==> src/rtl/obi_wb_pkg.sv <==
// obi_wb_pkg: shared state type, default widths and select-width helper for the OBI-to-Wishbone bridge
package obi_wb_pkg;
  typedef enum logic [1:0] {IDLE, BUS, RESP} bridge_state_e;
  localparam int DEF_ADDR_WIDTH = 32;
  localparam int DEF_DATA_WIDTH = 32;
  function automatic int sel_width(input int dw);
    return dw / 8;
  endfunction
endpackage

==> src/rtl/obi_wb_bridge.sv <==
// obi_wb_bridge: single-outstanding OBI request channel to Wishbone classic initiator
// with registered request fields, one-cycle response pulse, error and timeout reporting
module obi_wb_bridge
  import obi_wb_pkg::*;
#(
  parameter int ADDR_WIDTH     = DEF_ADDR_WIDTH,
  parameter int DATA_WIDTH     = DEF_DATA_WIDTH,
  parameter int TIMEOUT_CYCLES = 255
) (
  input  logic                               clk,
  input  logic                               rst_n,
  input  logic                               obi_req_i,
  output logic                               obi_gnt_o,
  input  logic [ADDR_WIDTH-1:0]              obi_addr_i,
  input  logic                               obi_we_i,
  input  logic [sel_width(DATA_WIDTH)-1:0]   obi_be_i,
  input  logic [DATA_WIDTH-1:0]              obi_wdata_i,
  output logic                               obi_rvalid_o,
  output logic [DATA_WIDTH-1:0]              obi_rdata_o,
  output logic                               obi_err_o,
  output logic                               wb_cyc_o,
  output logic                               wb_stb_o,
  output logic                               wb_we_o,
  output logic [sel_width(DATA_WIDTH)-1:0]   wb_sel_o,
  output logic [ADDR_WIDTH-1:0]              wb_adr_o,
  output logic [DATA_WIDTH-1:0]              wb_dat_o,
  input  logic [DATA_WIDTH-1:0]              wb_dat_i,
  input  logic                               wb_ack_i,
  input  logic                               wb_err_i
);
  localparam int SW = sel_width(DATA_WIDTH);
  localparam int CW = (TIMEOUT_CYCLES > 2) ? $clog2(TIMEOUT_CYCLES) : 1;
  localparam logic [CW-1:0] TO_LAST = CW'(TIMEOUT_CYCLES - 1);
  bridge_state_e         r_state;
  logic [CW-1:0]         r_cnt;
  logic                  r_we;
  logic                  r_err;
  logic [SW-1:0]         r_be;
  logic [ADDR_WIDTH-1:0] r_addr;
  logic [DATA_WIDTH-1:0] r_wdata;
  logic [DATA_WIDTH-1:0] r_rdata;
  logic                  w_to;
  assign w_to         = (TIMEOUT_CYCLES != 0) && (r_cnt == TO_LAST);
  assign obi_gnt_o    = obi_req_i && (r_state == IDLE || r_state == RESP);
  assign wb_cyc_o     = (r_state == BUS);
  assign wb_stb_o     = (r_state == BUS);
  assign wb_we_o      = r_we;
  assign wb_sel_o     = r_be;
  assign wb_adr_o     = r_addr;
  assign wb_dat_o     = r_wdata;
  assign obi_rvalid_o = (r_state == RESP);
  assign obi_err_o    = (r_state == RESP) && r_err;
  assign obi_rdata_o  = r_rdata;
  always_ff @(posedge clk or negedge rst_n) begin
    if (!rst_n) begin
      r_state <= IDLE;
      r_cnt   <= '0;
      r_we    <= 1'b0;
      r_err   <= 1'b0;
      r_be    <= '0;
      r_addr  <= '0;
      r_wdata <= '0;
      r_rdata <= '0;
    end else if (obi_gnt_o) begin
      r_state <= BUS;
      r_cnt   <= '0;
      r_we    <= obi_we_i;
      r_be    <= obi_be_i;
      r_addr  <= obi_addr_i;
      r_wdata <= obi_wdata_i;
    end else if (r_state == RESP) begin
      r_state <= IDLE;
    end else if (r_state == BUS) begin
      if (wb_ack_i || wb_err_i || w_to) begin
        r_state <= RESP;
        // a timeout (no ack) reports as an error just like wb_err_i
        r_err   <= wb_err_i || !wb_ack_i;
        r_rdata <= (wb_ack_i && !wb_err_i && !r_we) ? wb_dat_i : '0;
      end else if (r_cnt != '1) begin
        r_cnt <= r_cnt + 1'b1;
      end
    end
  end
endmodule
==> config.mk <==
export PLATFORM = asap7
export DESIGN_NAME = obi_wb_bridge
export DESIGN_NICKNAME = d
export VERILOG_FILES = /design/src/rtl/obi_wb_pkg.sv /design/src/rtl/obi_wb_bridge.sv
export SDC_FILE = /design/constraint.sdc
export NUM_CORES = 1
export LEC_CHECK = 0
export BUFFER_PORTS_ARGS = -buffer_cell BUFx4_ASAP7_75t_R
export CAP_MARGIN = 40
export CORE_ASPECT_RATIO = 0.5
export CORE_MARGIN = 1
export CORE_UTILIZATION = 52
export CORNER = BC
export CTS_BUF_LIST = BUFx8_ASAP7_75t_R
export DETAILED_ROUTE_END_ITERATION = 10
export PLACE_DENSITY = 0.83
export SETUP_SLACK_MARGIN = 30.0
export SYNTH_ARGS = -nofsm -noshare
export SYNTH_HDL_FRONTEND = slang
export SYNTH_SLANG_ARGS = --single-unit
==> constraint.sdc <==
# times in ps, capacitances in fF
create_clock -name clk -period 210 [get_ports clk]
set_input_delay 31.5 -clock clk [delete_from_list [all_inputs] [get_ports clk]]
set_output_delay 31.5 -clock clk [all_outputs]
set_load 1 [all_outputs]
**Yosys cells after proc, flatten, opt, wreduce, memory -nomap -nowiden**

Cells that the tools add are included.

- $add $sub $neg: 1
- Eq/ne operators: 6
- Multiplexer cells: 10
- Bitwise gates (word level): 2
- Reduce and logical (&&, ||, !) cells: 19

Operators with widths:

| cell | count |
|---|---|
| 8-bit two-way mux | 5 |
| 32-bit two-way mux | 1 |
| 8-bit by 1-bit adder with 8-bit output (second input constant) | 1 |
| 8-bit == test (second input constant) | 1 |
| 2-bit two-way mux | 4 |
| 8-bit inequality test (second input constant) | 1 |
| 4-bit AND reduction | 2 |
| 3-bit nonzero test | 2 |
| 1-bit logical AND | 4 |
| 1-bit logical OR | 4 |
| 2-bit inequality test (second input constant) | 2 |
| 2-bit nonzero test | 2 |
| 1-bit logical NOT | 3 |
| 2-bit by 1-bit == test with 1-bit output (second input constant) | 1 |
| 2-bit == test (second input constant) | 1 |
| 2-bit logical NOT | 1 |
| 1-bit NOT | 2 |
| 2-bit AND reduction | 1 |

- Bits in registers: 112
- Output and inout bits: 106
- Word-level logic and storage cells: 46

**Logic depth before layout (Yosys ltp)**

Gate-level depths: netlist of the first run.

- Depth in word-level cells: 6
- Depth in mapped cells: 6
- Depth with buffers taken out: 4

**Worst setup path after synthesis of the first run**

OpenSTA, ideal clock, no wires.

- Kind: flip-flop to flip-flop
- Start point: register r_state[0]
- End point: register r_rdata[10], in the netlist obi_rdata_o[10]
- Library setup time: 15.3 ps
- Data arrival time: 155.5 ps
- Data required time: 194.7 ps
- Slack: 39.3 ps
- Cell stages (with the launch flop): 6
- Buffers on the path: 1
- Path through: DFFASRHQNx1 -> INVx1 -> AND5x1 -> BUFx2 -> NAND2x1 -> OAI21x1

- Word-level cells in the longest chain between the ends: 5
- Elaborated cells between the ends (all ways): 8
- Classes of those cells: 2 x eq/ne; 2 x bitwise; 4 x reduce/logical

Ends and longest elaborated chain:

| element | RTL line | RTL |
|---|---|---|
| start, declared | obi_wb_bridge.sv:34 | `bridge_state_e r_state;` |
| start signal, assigned | obi_wb_bridge.sv:56 | `r_state <= IDLE;` |
| start signal, assigned | obi_wb_bridge.sv:65 | `r_state <= BUS;` |
| start signal, assigned | obi_wb_bridge.sv:72 | `r_state <= IDLE;` |
| 2-bit == test or 2-bit logical NOT (tied branches) | obi_wb_bridge.sv:44, obi_wb_bridge.sv:71 |  |
| 1-bit logical OR | obi_wb_bridge.sv:44 | `assign obi_gnt_o = obi_req_i && (r_state == IDLE \|\| r_state == RESP);` |
| 1-bit logical AND | obi_wb_bridge.sv:44 |  |
| 1-bit NOT (no line) | -- |  |
| 4-bit AND reduction (no line) * | -- |  |
| end signal, assigned | obi_wb_bridge.sv:78 | `r_rdata <= (wb_ack_i && !wb_err_i && !r_we) ? wb_dat_i : '0;` |
| end, declared | obi_wb_bridge.sv:41 | `logic [DATA_WIDTH-1:0] r_rdata;` |

Mark *: on every way between the ends. The rest lies on a longest branch, timed or not.
A chain may end at the register's enable or synchronous reset.

**Worst setup path after layout of the first run**

- Start point: register r_state[0]
- End point: output obi_gnt_o

- Word-level cells in the longest chain between the ends: 3
- Elaborated cells between the ends (all ways): 4
- Classes of those cells: 1 x eq/ne; 3 x reduce/logical

Ends and longest elaborated chain:

| element | RTL line | RTL |
|---|---|---|
| 2-bit == test or 2-bit logical NOT (tied branches) | obi_wb_bridge.sv:44 |  |
| 1-bit logical OR * | obi_wb_bridge.sv:44 |  |
| 1-bit logical AND * | obi_wb_bridge.sv:44 |  |
| end, declared | obi_wb_bridge.sv:13 | `output logic obi_gnt_o,` |

Marks and branches as above.

==> impl_metrics.toml, run 1 <==
[layout]
area_growth_syn_to_layout_pct = 43.5
num_antenna_cells = 0
regArea_sq_um = 42.5
fillerInstances = 676
post_route_cells_drive_above_1_share_pct = 32.4
multi_input_comb_area_sq_um = 23.4
nNetsFinal = 941

[sta]
fin_hold_ws_ps = 5.77
finClkSkew_ps = 3.27
slew_headroom_pct = 72.2
hold_viol_final = 0
rsz0062_at_grt = "true"
finalMaxSlewViolations = 0
fmax_mhz = 5330
setup_viol = 0
fin_tns_setup_ps = 0
finalCritPeriodShare_pct = 89.4
worst_pin_slew_ps = 88.9
period_needed_ps = 188

[worst_setup_path]
arrival_ps = 156
r2r_cells = 5
end_kind = "primary output"
path_max_fanout = 7
r2r_slack_ps = 25
path_class = "reg2out"
worst_r2r_startpoint = "r_state[0]$_DFFE_PN0P_"
reg2reg_to = "wb_adr_o[15]$_DFFE_PN0P_"
cp.required_ps = 179
startpoint_type = "register"

[power_and_ir_drop]
pwr-share-comb_pct = 47.8
ir_drop_mv = 9.69
seqPwrFrac_pct = 38.0
p_sw_share_pct = 33.1
clkPwrFrac_pct = 14.2
total_leakage_power_uw = 0.0515
p_sw_uw = 1250
p_per_area_mw_per_mm2 = 35900
intPower_uw = 2530

[logic_synthesis]
synthArstFlopShare_pct = 100
ys_types = 24
yosys_warnings = 1
synthMostInstantiatedCell = "DFFASRHQNx1"
yosys_most_used_dff = "DFFASRHQNx1"
synth_area_leader_cell = "DFFASRHQNx1"
netlist_area_sq_um = 73.3
yosysTopAreaCellShare_pct = 57.9
ys_ff_latch = 112
ys_seq_area_share_pct = 57.9
synth_area_leaders = "DFFASRHQNx1 (58%), AND3x1 (8.8%), AO21x1 (8.3%)"
synth_commonest_cells = "DFFASRHQNx1 (112), INVx1 (111), AND3x1 (74)"
syn-instance-count = 504
syn_area_per_cell_sq_um = 0.146

[floorplan]
die_w_microns = 18.8
fp.dieH_microns = 10.4
fp.dieArea_sq_um = 195
rows = 30
ios = 212
initial_core_util_pct = 54.1
core_sq_um = 136

[run_status]
status = "completed"

[detailed_routing]
wire_per_inst_microns = 1.87
antenna_left = 0
finalWirelength_microns = 1690
dr.pass1.iters = 6
routed_via_density = 6.37
drc = 0
first_iter_violations = 253
dr_total_vias = 5733

[clock_network]
clock_latency_ps = 43
numCtsBuffers = 9
cts_buffer_depth = 2
cts_tree = "built"
h-tree-depth = 3
clkTransAtPathRegs_ps = 17
cts_root_buf = "BUFx8"
cts.sinks = 112

[worst_hold_path]
min_path_cells = 3
min_to = "obi_rdata_o[31]$_DFFE_PN0P_"
hp-class = "in2reg"
hold_start = "wb_dat_i[31]"

[grt]
overflow = 0
grt_pass1_wl_microns = 2630
grt_pass1_vias = 5394
grt_max_degree = 61
track_usage_pct = 10.4

[job]
drv_cap = 0

[placement]
port_buffers = 211
gp_congestion = 0.570
place_hpwl_microns = 1230
[critical path, cell delays in order (launching register included)]
cell,delay [ps]
DFFASRHQNx1,53
BUFx10,24
NAND2x2,11
INVx2,10
BUFx6f,13
[sequential cells by signal, indices dropped and copies added (netlist names)]
register     cells
wb_dat_o        32
obi_rdata_o     32
wb_adr_o        32
r_cnt            8
r_state          2
r_err            1
wb_we_o          1
wb_sel_o         4
[metrics by stage]
| step | area (sq um) | instances | worst slack [ps] | total power (uW) | utilization (%) |
|---|---|---|---|---|---|
| after floorplan | 78.2 | 615 | 39.3 | 2350 | - |
| after global placement | 100 | 867 | 35.9 | 3160 | 74.1 |
| after detailed placement | 100 | 867 | 34.6 | 3170 | 74.1 |
| after CTS | 104 | 893 | 25.0 | 3760 | 76.9 |
| after global routing | 105 | 900 | 18.1 | 3900 | 77.6 |
| final | 105 | 900 | 22.3 | 3780 | 77.6 |
[routing by layer]
layer | routed length, microns | vias up | part of all wire, % | GRT usage, %
M6 | 0 | 0 | 0 | 0
M3 | 801 | 464 | 48 | 20.6
M5 | 138 | 2 | 8.2 | 4.92
M7 | 0 | - | 0 | 0
M2 | 525 | 2975 | 31 | 21.3
M1 | - | 2140 | - | -
M4 | 220 | 152 | 13 | 4.58
[cells in the final DEF (no fill, tap or decap), types with 2 or more instances in the layout]
cell         Yosys  final
OR2x2            3      3
AND4x1           2      2
BUFx4f           0      5
INVx5            0      2
OR4x1            5      5
BUFx3            0     17
INVx1          111    107
OR3x1            7      7
AND3x1          74     74
DFFASRHQNx1    112    112
NAND2x1         36     35
BUFx8            0     10
OAI21x1         36     36
NOR2x1           3      3
BUFx4            0    208
OA21x2           2      2
INVx2            0      5
AO21x1          70     70
BUFx10           0      3
AOI21x1          2      2
BUFx6f           4      7
TIEHIx1          1    112
[power by group through the flow]
stage | Combinational (uW) | Sequential (uW) | Clock, uW
floorplan | 918 | 1430 | 0
global placement | 1710 | 1450 | 0
detailed placement | 1720 | 1450 | 0
CTS | 1790 | 1440 | 538
global route | 1880 | 1450 | 558
finish | 1810 | 1430 | 535
[layout make-up]
type / count / area share, %
inverter: 111 / 4.67
tie: 112 / 4.66
clock inverter: 6 / 0.970
sequential: 112 / 40.4
tap: 60 / 1.66
multi-input combinational: 248 / 22.3
clock buffer: 10 / 1.66
timing repair buffer: 241 / 23.8
[kinds of logic after synthesis]
| family | Yosys count | share of synthesized area [%] |
|---|---|---|
| other cells | 1 | 0.0596 |
| buf+inv | 143 | 10.2 |
| flops | 112 | 57.9 |
| compound gates | 114 | 15.6 |
| simple gates | 134 | 16.3 |
[timing repair]
| item | in CTS | in global routing |
|---|---|---|
| endpoints found under the setup margin | 5 | 91 |
| pin swaps | 1 | 1 |
| hold endpoints to repair | 0 | 1 |
| setup buffers | 8 | 5 |
| hold buffers | 0 | 1 |
| resized for setup | 7 | 14 |
| cloned | 2 | 1 |
[worst max path at each step]
stage,slack [ps],to,startpoint,cells past startpoint
finish,22,obi_gnt_o,r_state[0]$_DFFE_PN0P_,4
global route,18,obi_gnt_o,r_state[0]$_DFFE_PN0P_,4
CTS,25,obi_gnt_o,r_state[0]$_DFFE_PN0P_,4
detailed placement,35,obi_rdata_o[5]$_DFFE_PN0P_,r_cnt[6]$_DFFE_PN0P_,5
global placement,36,obi_rdata_o[1]$_DFFE_PN0P_,r_cnt[6]$_DFFE_PN0P_,5
floorplan,39,obi_rdata_o[10]$_DFFE_PN0P_,r_state[0]$_DFFE_PN0P_,5
No activity file was read; power rests on OpenSTA's default activity.
==> run 2, diff against run 1 <==
REMOVE_ABC_BUFFERS = 1   (was unset)
==> run 2 against run 1 <==
Against the previous run:
- sequential power about the same
- utilization is 0.43 points higher
- clock skew shrank 0.14 ps
- wire length rose by 3.7%
- global-route usage is 0.28 points higher
- setup slack got worse by 3.7 ps
- sequential cell count unchanged
- register-to-register slack worse by 7 ps
- fmax down 1.9%
- first-iteration DRC count shrank 45%
- clock-buffer cell count grew 1
- die area unchanged
- critical endpoint is now obi_rdata_o[25]$_DFFE_PN0P_
==> impl_metrics.toml, run 2 (synthesized netlist as in run 1, its figures left out) <==
[clock_network]
cts_buffer_depth = 2
cts_tree = "built"
h-tree-depth = 3
numCtsBuffers = 9
clkTransAtPathRegs_ps = 17
clock_latency_ps = 43
cts.sinks = 112
cts_root_buf = "BUFx8"

[floorplan]
initial_core_util_pct = 54.1
ios = 212
rows = 30
fp.dieArea_sq_um = 195
die_w_microns = 18.8
fp.dieH_microns = 10.4
core_sq_um = 136

[layout]
num_antenna_cells = 0
fillerInstances = 677
final_util_pct = 78.0
nNetsFinal = 944
fin_cells = 903
area_growth_syn_to_layout_pct = 44.3
post_route_cells_drive_above_1_share_pct = 32.9
final_common_cell = "BUFx4"
most-common-layout-cells = "BUFx4 (209), DFFASRHQNx1 (112), TIEHIx1 (112)"

[grt]
overflow = 0
grt_max_degree = 59
grt_pass1_wl_microns = 2680
track_usage_pct = 10.7
grt_pass1_vias = 5358

[sta]
hold_viol_final = 0
finalMaxSlewViolations = 0
rsz0062_at_grt = "true"
fmax_mhz = 5220
fin_tns_setup_ps = 0
finalCritPeriodShare_pct = 91.2
setup_viol = 0
finClkSkew_ps = 3.13
slew_headroom_pct = 69.4
period_needed_ps = 191
worst_pin_slew_ps = 97.8
fin_hold_ws_ps = 4.80

[worst_setup_path]
worstPathCellList = "BUFx3, INVx3, AND5x1, BUFx10, NAND2x1, OAI21x1"
r2r_slack_ps = 19
path_delay_family = "flip-flops"
critical_path_depth = 6
path_class = "reg2reg"
r2r_cells = 6
cp.required_ps = 238
max_stage_delay_ps = 50
arrival_ps = 219
end_kind = "register"
cp_slowest_cell = "DFFASRHQNx1"
critPathBufInv = 3
startpoint_type = "register"
path_max_fanout = 32

[detailed_routing]
finalWirelength_microns = 1750
dr.pass1.iters = 3
wire_per_inst_microns = 1.94
routed_via_density = 6.47
dr_total_vias = 5846
antenna_left = 0
drc = 0
first_iter_violations = 139

[power_and_ir_drop]
p_sw_uw = 1260
p_total_uw = 3830
clkPwrFrac_pct = 14.4
p_per_area_mw_per_mm2 = 36200
pwr-share-comb_pct = 48.3
seqPwrFrac_pct = 37.3
total_leakage_power_uw = 0.0522
ir_drop_mv = 10.6
intPower_uw = 2570
p_sw_share_pct = 32.9

[placement]
place_hpwl_microns = 1230
gp_congestion = 0.557
port_buffers = 211
dpl.cell_count = 867

[run_status]
status = "completed"

[worst_hold_path]
min_path_cells = 3
hp-class = "in2reg"

[job]
drv_cap = 0
run 2: cell count changes in the layout (fill, tap and decap cells not counted), sizes merged:
cell,delta
BUF,+4
INV,-1
run 2: path summary, 6_finish.rpt:
| path | start | to |
|---|---|---|
| hold reg to reg | obi_rdata_o[28]$_DFFE_PN0P_ | obi_rdata_o[28]$_DFFE_PN0P_ |
| setup / recovery | r_state[0]$_DFFE_PN0P_ | obi_rdata_o[25]$_DFFE_PN0P_ |
| setup reg to reg | r_state[0]$_DFFE_PN0P_ | obi_rdata_o[25]$_DFFE_PN0P_ |
| min in group asynchronous | rst_n | wb_adr_o[29]$_DFFE_PN0P_ |
| max in group asynchronous | rst_n | wb_adr_o[1]$_DFFE_PN0P_ |
| hold / removal | wb_dat_i[23] | obi_rdata_o[23]$_DFFE_PN0P_ |
run 2: power groups by stage:
stage,Sequential (uW),Clock [uW],Combinational [uW]
after CTS,1430,554,1820
after global routing,1440,574,1930
after global placement,1450,0,1710
after floorplan,1490,0,821
after detailed placement,1450,0,1720
final,1430,552,1850
run 2: metrics by stage:
| stage | cell area [sq um] | setup WS (ps) |
|---|---|---|
| 2_1_floorplan | 75.6 | -250 |
| 3_3_place_gp | 100 | 26.9 |
| 3_5_place_dp | 100 | 26.1 |
| 4_1_cts | 105 | 25.0 |
| 5_1_grt | 106 | 15.9 |
| 6_report | 106 | 18.6 |
run 2: worst register-to-register path: stages (launching register included):
cell and delay [ps]:
DFFASRHQNx1 50, BUFx3 20, INVx3 8, AND5x1 33, BUFx10 22, NAND2x1 35
OAI21x1 8
run 2: layout make-up:
cell class              instances  area (sq um)  area share [%]
clock buffers                  11          1.92            1.82
clock inverters                 5         0.962           0.910
inverters                     111          4.91            4.64
multi-input cells             248          23.5            22.3
flip-flops and latches        112          42.5            40.1
well taps                      60          1.75            1.65
tie cells                     112          4.90            4.63
repair buffers                244          25.3            24.0
run 2: layer usage:
layer  track usage (%)  vias to the layer above  routed length [microns]
M6                   0                        0                        0
M4                4.70                      146                      234
M5                4.55                        0                      130
M1                   -                     2146                        -
M3                21.3                      492                      838
M7                   0                        -                        0
M2                22.3                     3062                      545
run 2: timing repair:
item,CTS,global route
pin swaps,3,2
setup buffers,12,3
resized for setup,12,12
hold buffers,3,0
cloned,2,0
endpoints found under the hold margin,11,0
endpoints found under the setup margin,83,40
==> run 3, diff against run 2 <==
CELL_PAD_IN_SITES_DETAIL_PLACEMENT = 0   (was unset)
CELL_PAD_IN_SITES_GLOBAL_PLACEMENT = 2   (was unset)
CORE_UTILIZATION = 33   (was 52)
PLACE_DENSITY = 0.84   (was 0.83)
==> run 3 against run 2 <==
Against the previous run:
- via count decreased by 1.0%
- non-clock buffer count unchanged
- global-route usage decreased by 2.8 points
- sequential cell count unchanged
- design area decreased by 0.19%
- clock-buffer cell count unchanged
- combinational power about the same
- utilization decreased by 29 points
- hold slack improved by 1.9 ps
- sequential power about the same
- setup slack improved by 7.8 ps
- highest routed layer unchanged
==> impl_metrics.toml, run 3 (synthesized netlist as in run 1, its figures left out) <==
[detailed_routing]
first_iter_violations = 142
drc = 0
routed_via_density = 6.29
wire_per_inst_microns = 2.03
antenna_left = 0
finalWirelength_microns = 1870
dr_total_vias = 5785
dr.pass1.iters = 4

[power_and_ir_drop]
ir_drop_mv = 10.5
total_leakage_power_uw = 0.0517
p_per_area_mw_per_mm2 = 35900

[floorplan]
core_sq_um = 216
rows = 38
fp.dieArea_sq_um = 289
ios = 212
die_w_microns = 23.1
fp.dieH_microns = 12.5
initial_core_util_pct = 34.0

[grt]
grt_pass1_vias = 5545
overflow = 0
grt_max_degree = 43
use_m3_pct = 15.6
gr-max-usage-layer = "M2"
grtUsagem2_pct = 16.6
track_usage_pct = 7.86
grt_pass1_wl_microns = 2930
grt_util_m4_pct = 3.09

[sta]
period_needed_ps = 184
finClkSkew_ps = 3.16
finalCritPeriodShare_pct = 87.4
finalMaxSlewViolations = 0
slew_headroom_pct = 72.5
fin_tns_setup_ps = 0
worst_pin_slew_ps = 87.9
setup_viol = 0
rsz0062_at_grt = "true"
fmax_mhz = 5450
hold_viol_final = 0

[run_status]
status = "completed"

[clock_network]
cts_root_buf = "BUFx8"
numCtsBuffers = 9
clock_latency_ps = 43
clkTransAtPathRegs_ps = 15
cts_tree = "built"
h-tree-depth = 3
cts_buffer_depth = 2
cts.sinks = 112

[layout]
area_growth_syn_to_layout_pct = 44.0
post_route_cells_drive_above_1_share_pct = 32.6
num_antenna_cells = 0
fin_cells = 919
most-common-layout-cells = "BUFx4 (206), DFFASRHQNx1 (112), TIEHIx1 (112)"
nNetsFinal = 944
final_common_cell = "BUFx4"

[placement]
dpl.cell_count = 890
port_buffers = 211
place_hpwl_microns = 1400
gp_congestion = 0.529

[worst_setup_path]
path_max_fanout = 5
reg2reg_to = "r_cnt[5]$_DFFE_PN0P_"
startpoint_type = "register"
arrival_ps = 221
r2r_cells = 6
r2r_slack_ps = 26
cp.required_ps = 247
end_kind = "register"
path_class = "reg2reg"
worst_r2r_startpoint = "r_state[0]$_DFFE_PN0P_"

[worst_hold_path]
hold_start = "wb_dat_i[6]"
hp-class = "in2reg"
min_path_cells = 3
min_to = "obi_rdata_o[6]$_DFFE_PN0P_"

[job]
drv_cap = 0
run 3: cell types whose count changed in the layout (fill, tap and decap cells not counted), moves of 2 or more:
cell	change
BUFx3	+4
INVx5	-2
BUFx2	-2
BUFx4	-3
BUFx6f	+2
INVx2	+4
run 3: metal layers:
layer | vias up | wire length, microns
M7 | - | 0
M6 | 0 | 0
M5 | 0 | 131
M4 | 166 | 154
M3 | 363 | 912
M2 | 3110 | 669
M1 | 2146 | -
run 3: worst max path at each step:
stage,startpoint,to,slack [ps],cells past startpoint
6_report,r_state[0]$_DFFE_PN0P_,r_cnt[5]$_DFFE_PN0P_,26,6
3_3_place_gp,r_cnt[6]$_DFFE_PN0P_,obi_rdata_o[23]$_DFFE_PN0P_,29,5
3_5_place_dp,r_cnt[6]$_DFFE_PN0P_,obi_rdata_o[18]$_DFFE_PN0P_,26,5
4_1_cts,r_state[0]$_DFFE_PN0P_,obi_err_o,23,4
2_1_floorplan,r_state[0]$_DFFE_PN0P_,r_cnt[3]$_DFFE_PN0P_,-250,3
5_1_grt,r_state[1]$_DFFE_PN0P_,obi_err_o,21,3
run 3: through the flow:
stage | hold slack [ps] | utilization [%] | instance area, sq um | setup slack, ps | power (uW)
after CTS | 0.150 | 48.6 | 105 | 23.2 | 3780
after floorplan | 14.6 | - | 75.6 | -250 | 2310
final | 6.70 | 49.0 | 106 | 26.4 | 3790
after detailed placement | 38.0 | 47.1 | 102 | 26.3 | 3210
after global placement | 38.0 | 47.1 | 102 | 29.4 | 3200
after global routing | 4.48 | 49.0 | 106 | 20.9 | 3940
run 3: layout make-up:
class | instances | area (sq um)
clock inverters | 5 | 0.277
clock buffers | 11 | 1.92
well taps | 76 | 2.22
repair buffers | 244 | 25.4
fillers | 1197 | 110
flip-flops and latches | 112 | 42.5
multi-input cells | 248 | 23.5
tie cells | 112 | 4.90
inverters | 111 | 4.91
run 3: critical path: stages (launching register included):
cell and delay, ps:
DFFASRHQNx1 47, BUFx6f 18, BUFx6f 13, BUFx3 17, OR5x1 41, OR4x1 29
AND3x1 13
run 3: timing repair:
item	CTS	global route
pin swaps	1	29
setup buffers	8	4
endpoints found under the setup margin	30	70
hold buffers	0	1
hold endpoints to repair	0	5
resized for setup	11	14
run 3: power by group:
part / internal (uW) / total [uW] / switching [uW]
combinational: 1070 / 1860 / 796
sequential: 1250 / 1430 / 172
clock: 245 / 507 / 262
total: 2560 / 3790 / 1230
